===== src/rtl/cam_pkg.sv =====
// Shared constants for the camera frame capture block: geometry, FSM states,
// register map and STATUS flag positions.
package cam_pkg;

  localparam int unsigned IMG_W  = 320;
  localparam int unsigned IMG_H  = 240;
  localparam int unsigned ADDR_W = 17;
  localparam int unsigned CNT_W  = 9;
  localparam int unsigned FLAG_W = 3;

  typedef enum logic [1:0] {
    ST_IDLE = 2'd0,
    ST_SYNC = 2'd1,
    ST_CAPT = 2'd2
  } cap_state_e;

  localparam logic [3:0] REG_CTRL   = 4'h0;
  localparam logic [3:0] REG_STATUS = 4'h4;
  localparam logic [3:0] REG_LINES  = 4'h8;

  localparam int unsigned BIT_DONE  = 0;
  localparam int unsigned BIT_SHORT = 1;
  localparam int unsigned BIT_OVF   = 2;

endpackage


===== src/rtl/cam_pixel_pack.sv =====
// Packs two camera bytes (high byte first) into one RGB565 pixel; a flush or
// clear drops any half-received pixel.
module cam_pixel_pack (
  input  logic        clk,
  input  logic        rst,
  input  logic        clear,
  input  logic        byte_vld,
  input  logic [7:0]  cam_byte,
  input  logic        flush,
  output logic        pix_vld_c,
  output logic [15:0] pix_data_c,
  output logic        odd_c
);

  logic       phase_q;
  logic [7:0] hi_q;

  always_ff @(posedge clk) begin
    if (rst || clear || flush) begin
      phase_q <= 1'b0;
    end else if (byte_vld) begin
      phase_q <= ~phase_q;
    end
    if (rst) begin
      hi_q <= '0;
    end else if (byte_vld && !phase_q) begin
      hi_q <= cam_byte;
    end
  end

  assign pix_vld_c  = byte_vld & phase_q;
  assign pix_data_c = {hi_q, cam_byte};
  assign odd_c      = phase_q;

endmodule


===== src/rtl/cam_frame_capture.sv =====
// Captures one RGB565 frame from a DVP byte stream into CameraRAM, armed and
// monitored through a small AHB-Lite register file.
module cam_frame_capture #(
  parameter int unsigned IMG_W  = cam_pkg::IMG_W,
  parameter int unsigned IMG_H  = cam_pkg::IMG_H,
  parameter int unsigned ADDR_W = cam_pkg::ADDR_W
) (
  input  logic              clk,
  input  logic              rst,
  input  logic              cam_vsync,
  input  logic              cam_href,
  input  logic [7:0]        cam_data,
  input  logic              cam_bvld,
  output logic              ram_we,
  output logic [ADDR_W-1:0] ram_addr,
  output logic [15:0]       ram_wdata,
  input  logic              HSELS,
  input  logic [31:0]       HADDRS,
  input  logic [1:0]        HTRANSS,
  input  logic              HWRITES,
  input  logic [31:0]       HWDATAS,
  input  logic              HREADYS,
  output logic [31:0]       HRDATAS,
  output logic              HREADYOUTS,
  output logic              HRESPS,
  output logic              FrameDone
);
  import cam_pkg::*;

  localparam logic [CNT_W-1:0] W_LIM = CNT_W'(IMG_W);
  localparam logic [CNT_W-1:0] H_LIM = CNT_W'(IMG_H);

  cap_state_e        state_q, state_d;
  logic [CNT_W-1:0]  row_q, row_d, col_q, col_d;
  logic [FLAG_W-1:0] flags_q, flags_d, set_c, w1c_c;
  logic              we_d, done_d, clr_all_c;
  logic [ADDR_W-1:0] addr_d;
  logic [15:0]       wdata_d;

  logic vsync_q, href_q;
  logic vsync_fall_c, vsync_rise_c, href_fall_c;
  logic ahb_wr_q, ahb_sel_c, arm_c;
  logic [3:0] ahb_addr_q;
  logic capt_c, byte_vld_c, pix_vld_c, odd_c;
  logic [15:0] pix_data_c;
  logic unused_ok;

  assign vsync_fall_c = vsync_q & ~cam_vsync;
  assign vsync_rise_c = ~vsync_q & cam_vsync;
  assign href_fall_c  = href_q & ~cam_href;

  assign ahb_sel_c = HSELS & HTRANSS[1] & HREADYS;
  assign arm_c     = ahb_wr_q && (ahb_addr_q == REG_CTRL) && HWDATAS[0];
  assign w1c_c     = (ahb_wr_q && (ahb_addr_q == REG_STATUS)) ? HWDATAS[FLAG_W-1:0] : '0;

  assign HREADYOUTS = 1'b1;
  assign HRESPS     = 1'b0;
  assign unused_ok  = ^{HADDRS[31:4], HWDATAS[31:FLAG_W], HTRANSS[0]};

  assign capt_c     = (state_q == ST_CAPT);
  assign byte_vld_c = cam_bvld & cam_href & capt_c;

  cam_pixel_pack u_pack (
    .clk        (clk),
    .rst        (rst),
    .clear      (~capt_c),
    .byte_vld   (byte_vld_c),
    .cam_byte   (cam_data),
    .flush      (href_fall_c),
    .pix_vld_c  (pix_vld_c),
    .pix_data_c (pix_data_c),
    .odd_c      (odd_c)
  );

  // Next-state, counters, RAM write request and flag updates.
  always_comb begin
    state_d   = state_q;
    row_d     = row_q;
    col_d     = col_q;
    we_d      = 1'b0;
    addr_d    = ram_addr;
    wdata_d   = ram_wdata;
    set_c     = '0;
    done_d    = 1'b0;
    clr_all_c = 1'b0;
    case (state_q)
      ST_IDLE: begin
        if (arm_c) begin
          state_d   = ST_SYNC;
          clr_all_c = 1'b1;
        end
      end
      ST_SYNC: begin
        if (vsync_fall_c) begin
          state_d = ST_CAPT;
          row_d   = '0;
          col_d   = '0;
        end
      end
      ST_CAPT: begin
        if (pix_vld_c) begin
          if ((col_q < W_LIM) && (row_q < H_LIM)) begin
            we_d    = 1'b1;
            addr_d  = ADDR_W'(row_q) * ADDR_W'(IMG_W) + ADDR_W'(col_q);
            wdata_d = pix_data_c;
            col_d   = col_q + CNT_W'(1);
          end else begin
            set_c[BIT_OVF] = 1'b1;
          end
        end
        // Line close happens before any frame-end decision in the same cycle.
        if (href_fall_c) begin
          if ((col_q != W_LIM) || odd_c) set_c[BIT_SHORT] = 1'b1;
          if (row_q < H_LIM) row_d = row_q + CNT_W'(1);
          col_d = '0;
        end
        if (vsync_rise_c && (row_d < H_LIM)) set_c[BIT_SHORT] = 1'b1;
        if ((href_fall_c && (row_d == H_LIM)) || vsync_rise_c) begin
          set_c[BIT_DONE] = 1'b1;
          done_d          = 1'b1;
          we_d            = 1'b0;
          state_d         = ST_IDLE;
        end
      end
      default: state_d = ST_IDLE;
    endcase
    flags_d = clr_all_c ? '0 : ((flags_q & ~w1c_c) | set_c);
  end

  always_ff @(posedge clk) begin
    if (rst) begin
      state_q    <= ST_IDLE;
      row_q      <= '0;
      col_q      <= '0;
      flags_q    <= '0;
      ram_we     <= 1'b0;
      ram_addr   <= '0;
      ram_wdata  <= '0;
      FrameDone  <= 1'b0;
      vsync_q    <= 1'b0;
      href_q     <= 1'b0;
      ahb_wr_q   <= 1'b0;
      ahb_addr_q <= '0;
    end else begin
      state_q    <= state_d;
      row_q      <= row_d;
      col_q      <= col_d;
      flags_q    <= flags_d;
      ram_we     <= we_d;
      ram_addr   <= addr_d;
      ram_wdata  <= wdata_d;
      FrameDone  <= done_d;
      vsync_q    <= cam_vsync;
      href_q     <= cam_href;
      ahb_wr_q   <= ahb_sel_c & HWRITES;
      if (ahb_sel_c) ahb_addr_q <= HADDRS[3:0];
    end
  end

  // Read data follows the address latched in the preceding address phase.
  always_comb begin
    HRDATAS = '0;
    case (ahb_addr_q)
      REG_CTRL:   HRDATAS = {31'b0, (state_q != ST_IDLE)};
      REG_STATUS: HRDATAS = 32'(flags_q);
      REG_LINES:  HRDATAS = 32'(row_q);
      default:    HRDATAS = '0;
    endcase
  end

endmodule

===== config.mk =====
export PLATFORM = asap7
export DESIGN_NAME = cam_frame_capture
export DESIGN_NICKNAME = d
export VERILOG_FILES = /design/src/rtl/cam_pkg.sv /design/src/rtl/cam_pixel_pack.sv /design/src/rtl/cam_frame_capture.sv
export SDC_FILE = /design/constraint.sdc
export NUM_CORES = 1
export LEC_CHECK = 0
export ABC_AREA = 1
export BUFFER_PORTS_ARGS = -buffer_cell BUFx3_ASAP7_75t_R
export CAP_MARGIN = 10
export CORE_MARGIN = 1
export CORE_UTILIZATION = 45
export CORNER = BC
export CTS_CLUSTER_SIZE = 20
export DETAILED_ROUTE_END_ITERATION = 7
export PLACE_DENSITY = 0.79
export REMOVE_ABC_BUFFERS = 1
export SKIP_CTS_REPAIR_TIMING = 1
export SLEW_MARGIN = 10
export SYNTH_ARGS = -nofsm -noshare
export SYNTH_HDL_FRONTEND = slang
export SYNTH_SLANG_ARGS = --single-unit

===== constraint.sdc =====
# times in ps, capacitances in fF
create_clock -name clk -period 370 [get_ports clk]
set_clock_uncertainty 5 [all_clocks]
set_input_delay 37 -clock clk [delete_from_list [all_inputs] [get_ports clk]]
set_output_delay 37 -clock clk [all_outputs]
set_load 5 [all_outputs]

== Yosys cells after proc, flatten, opt, wreduce, memory -nomap -nowiden ==
Index checks and enable logic that the tools add are counted.

* $add $sub $neg: 3
* Reductions and logical operators: 23
* Magnitude comparators: 3
* Muxes and demuxes: 25
* Bitwise logic cells: 18
* Equal/unequal tests: 11
* Multipliers: 1

{| class="wikitable"
|+ Operators by type and width
! kind !! number
|-
| $mux 9 || 7
|-
| $pmux 9 s2 || 2
|-
| $pmux 9 s3 || 1
|-
| $add 9x1->9 const B || 2
|-
| $lt 9x8->1 const B || 2
|-
| $add 17x9->17 || 1
|-
| $mul 9x3->11 const B || 1
|-
| $and 1x1->1 || 9
|-
| $eq 9x8->1 const B || 1
|-
| $lt 9x9->1 const B || 1
|-
| $mux 1 || 9
|-
| $ne 9x9->1 const B || 1
|-
| $logic_and 1x1->1 || 7
|-
| $mux 2 || 3
|-
| $mux 3 || 2
|-
| $ne 3x2->1 const B || 2
|-
| $not 1->1 || 6
|-
| $pmux 2 s3 || 1
|-
| $reduce_and 3->1 || 2
|-
| $eq 4x3->1 const B || 1
|-
| $eq 4x4->1 const B || 1
|-
| $logic_not 4->1 || 1
|-
| $logic_or 1x1->1 || 4
|-
| $ne 2x2->1 const B || 2
|-
| other kinds (13) || 15
|}

* Register bits: 74
* Word-level logic and storage cells: 98
* Input bits: 82
* Output and inout port bits: 69

== Longest topological paths before layout ==
* Depth after elaboration: 10
* Gate-level depth with buffers: 12
* Depth with buffers taken out: 11

== By module ==
Synthesis repeated with hierarchy kept, for this count alone.

* Cell total of the unflattened synthesis: 549
* Area, all modules: 66.062 µm²

{| class="wikitable"
|+ Modules (own cells, without submodules)
! module !! cells an instance !! seq. area each (µm²) !! times used !! area each (µm²)
|-
| cam_frame_capture || 482 || 18.954 || 1 || 57.372
|-
| cam_pixel_pack || 67 || 2.624 || 1 || 8.690
|}

== Least setup slack after synthesis ==
No wires, ideal clock.

* Kind: reg-to-reg
* From: register row_q[3]
* To: register ram_addr[16]
* Data required time: 349.6 ps
* Buffers on the path: 1
* Path slack: 83.8 ps
* Arrival: 265.8 ps
* Cell stages (with the launch flop): 13
* Cell sequence: DFFHQNx1 BUFx3 XOR2x2 AND2x2 FAx1 FAx1 XNOR2x2 INVx1 NOR3x1 NAND2x1 NOR2x1 AO21x1 AOI21x1

* Word-level cells in the longest chain between the ends: 3
* Elaborated cells on any way between the ends: 5
* Classes of those cells: 1 x add/sub; 1 x mul; 1 x order compare; 2 x reduce/logical

{| class="wikitable"
|+ Ends and longest elaborated chain
! what !! RTL line !! source
|-
| start: declaration || cam_frame_capture.sv:34 || <nowiki>logic [CNT_W-1:0] row_q, row_d, col_q, col_d;</nowiki>
|-
| start signal: assignment || cam_frame_capture.sv:146 || <nowiki>row_q <= row_d;</nowiki>
|-
| parallel branches: the longest is 3 deep, another holds $add 17x9->17 || -- ||
|-
| end signal: assignment || cam_frame_capture.sv:150 || <nowiki>ram_addr <= addr_d;</nowiki>
|-
| end: declaration || cam_frame_capture.sv:15 || <nowiki>output logic [ADDR_W-1:0] ram_addr,</nowiki>
|}

Several ways; the timed one is not identified.
A chain may end at the register's enable or synchronous reset.

== Worst setup path in the final report ==
Same ends and word-level chain as after synthesis.

==> results by group <==
Power and ir drop
  – Total Power: 605 uW
  – Switch share: 0.241
  – Logic pwr share: 0.070
  – Leakage: 48.7 nW
  – NetSw: 146 uW
  – Reg power frac: 0.499
  – Max VDD drop: 2690 uV
  – Cell area power density: 8270 mW/mm^2
  – Clock power frac: 0.431
  – Internal power: 459 uW

Timing
  – Final Max Slew Viols: 0
  – Final period util: 0.853
  – Min Tclk post-route: 316 ps
  – Hold Fails Final Rpt: 0
  – Setup TNS Final: 0 ps
  – RSZ-0062 raised after global routing: false
  – Max-slew headroom: 0.593
  – Fmax: 3.17 GHz
  – Slew @ Worst Pin: 130 ps
  – Final Hold Slack: 2.84 ps
  – Final setup vio count: 0

Critical path
  – Worst R2R Start: row_q[3]
  – Crit path max fanout: 6
  – Critical path class: flip-flop to flip-flop
  – Reg2Reg Depth: 11
  – FF-to-FF End: ram_addr[16]
  – Crit path DAT: 350 ps
  – CP startpoint kind: flip-flop
  – Critical path endpoint category: flip-flop
  – Worst reg-to-reg setup slack: 54 ps
  – CP Data Required Time: 404 ps

CTS
  – Cts bufs inserted: 9
  – Latest clock arrival within the worst-skew pair: 49 ps
  – Clock Tree Buf Depth: 2
  – Root Driver: BUFx4
  – CTS tree: built
  – Worst-path clk slew: 19 ps
  – Clock H-tree levels: 3
  – CTS Sinks: 74

Job
  – Number of max-cap violations: 0

Finish
  – Layout area overhead: 14.5%
  – Non-filler cells, final: 683
  – Fillcell total: 713
  – Nets: 680
  – Design area: 73.1 sq um
  – N_diodes: 0
  – Share of layout cells above drive strength 1: 0.379

Logic synthesis
  – Top cells by count, synth: INVx1, DFFHQNx1, BUFx2
  – Synth top area cells: DFFHQNx1, XOR2x2, OA21x2
  – Most numerous cell in the Yosys netlist: INVx1
  – Synth Instances: 522
  – Mapped Area: 63.9 sq um
  – Yosys cell types: 41
  – Seq/Total Area, Yosys: 0.338
  – Top cell type's share of synthesized area: 0.338
  – Async SR Flop Fraction: 0
  – Main synth FF type: DFFHQNx1
  – Warnings from Yosys: 1
  – Seq cells post-synth: 74
  – Leading area contributor after synthesis: DFFHQNx1
  – Avg Cell Area, Syn: 0.122 sq um

Floorplan
  – # IOs: 151
  – DIE AREA: 194 sq um
  – CORE AREA: 138 sq um
  – Initial Utilization: 0.463
  – Die W: 13.9 um
  – Die Ht: 13.9 um
  – Row count: 43

Global route
  – Global route total overflow: 0
  – Largest net degree at the start of global routing: 38
  – Vias in the first global route: 4224
  – First-pass GRT wire length: 1.90 mm
  – All-Layer GR Usage: 0.0750

Hold path
  – Hold depth: 3
  – Min-delay worst type: input pin to flip-flop
  – Hold Path End: ahb_wr_q
  – Min-Delay Startpoint: HWRITES

Drt
  – M3 Wirelength: 576 um
  – Drt pass-1 iters: 3
  – DRC Markers: 0
  – WL final: 1.16 mm
  – Vias per Instance: 6.24
  – M4 WL: 98 um
  – Via count: 4260
  – Initial DRC Count: 62
  – WL per Instance: 1.70 um
  – Routed length on M2: 439 um
  – Final ANT Viol Nets: 0

Placement
  – Cells after DPL: 654
  – Dpl cell area: 70.0 sq um
  – IO buf count: 67
  – Final GP Congestion: 0.527
  – HPWL after DPL: 880 um

Outcome
  – Status: finished clean
routing by layer:
| layer | GRT usage | share of wire |
|---|---|---|
| M2 | 0.159 | 0.38 |
| M3 | 0.152 | 0.50 |
| M4 | 0.0248 | 0.084 |
| M5 | 0.0313 | 0.040 |
| M6 | 0 | 0 |
| M7 | 0 | 0 |
layout make-up:
class / count / area, sq um / area share
clock inverters: 3 / 0.292 / 0.00399
tie cells: 25 / 1.09 / 0.0149
repair buffers: 83 / 7.07 / 0.0967
clock buffers: 13 / 1.94 / 0.0265
flip-flops and latches: 74 / 21.6 / 0.295
well taps: 86 / 2.51 / 0.0343
inverters: 87 / 3.92 / 0.0536
multi-input cells: 312 / 34.7 / 0.475
cells by family (layout without fill, tap and decap cells):
| family | Yosys count | in the layout | share of synthesized area |
|---|---|---|---|
| AND/OR/NAND/NOR | 140 | 140 | 0.222 |
| AO/OA/AOI/OAI | 137 | 137 | 0.229 |
| buffers and inverters | 134 | 186 | 0.117 |
| flip-flops | 74 | 74 | 0.338 |
| XOR/XNOR | 29 | 29 | 0.0730 |
| adder cells (fa/ha/maj) | 6 | 6 | 0.0192 |
| other | 2 | 25 | 0.00137 |
sequential cells by signal, indices dropped and copies added (netlist names):
register and cells:
ahb_wr_q 1, u_pack.odd_c 1, col_q 9, state_q 2
u_pack.hi_q 8, row_q 9, ram_we 1, ram_addr 17
ram_wdata 16, ahb_addr_q 4, href_q 1, flags_q 3
FrameDone 1, vsync_q 1
critical path: stages (launching register included):
cell	delay, ps
DFFHQNx1	62
INVx1	21
NAND2x1	19
INVx1	11
FAx1	60
XNOR2x2	34
INVx1	10
NOR3x1	23
NAND2x1	22
NOR2x1	10
AO21x1	18
AOI21x1	8
power by group through the flow:
| stage | clock, mW | sequential [mW] | combinational [mW] |
|---|---|---|---|
| detailed placement | 0 | 0.314 | 0.0393 |
| CTS | 0.263 | 0.302 | 0.0393 |
| global route | 0.272 | 0.302 | 0.0445 |
| global placement | 0 | 0.314 | 0.0389 |
| finish | 0.261 | 0.302 | 0.0425 |
| floorplan | 0 | 0.314 | 0.0262 |
layout by cell type (no fill, tap or decap), types with 6 or more instances in the layout:
master,n
XOR2x2,26
AND3x1,13
FAx1,6
OA21x2,40
NAND2x1,33
AOI21x1,34
TIELOx1,24
DFFHQNx1,74
NOR2x2,7
OA211x2,13
INVx1,81
BUFx3,70
BUFx2,13
BUFx4,9
NOR2x1,35
AND2x2,25
AO21x1,31
NAND3x1,6
OAI21x1,7
worst max path at each step:
stage	startpoint	end	slack (ps)	cells past startpoint
final	row_q[3]	ram_addr[16]	54	11
after global routing	row_q[3]	ram_addr[16]	41	11
after CTS	row_q[3]	ram_addr[16]	55	11
after detailed placement	row_q[3]	ram_addr[16]	57	11
after global placement	row_q[3]	ram_addr[16]	63	11
after floorplan	row_q[3]	ram_addr[14]	75	10
metrics by stage:
step,util,setup slack (ps)
3_3_place_gp,0.507,63.4
5_1_grt,0.530,40.6
6_report,0.530,54.3
2_1_floorplan,-,75.0
3_5_place_dp,0.507,56.7
4_1_cts,0.523,54.6
No activity file was read; power rests on OpenSTA's default activity.
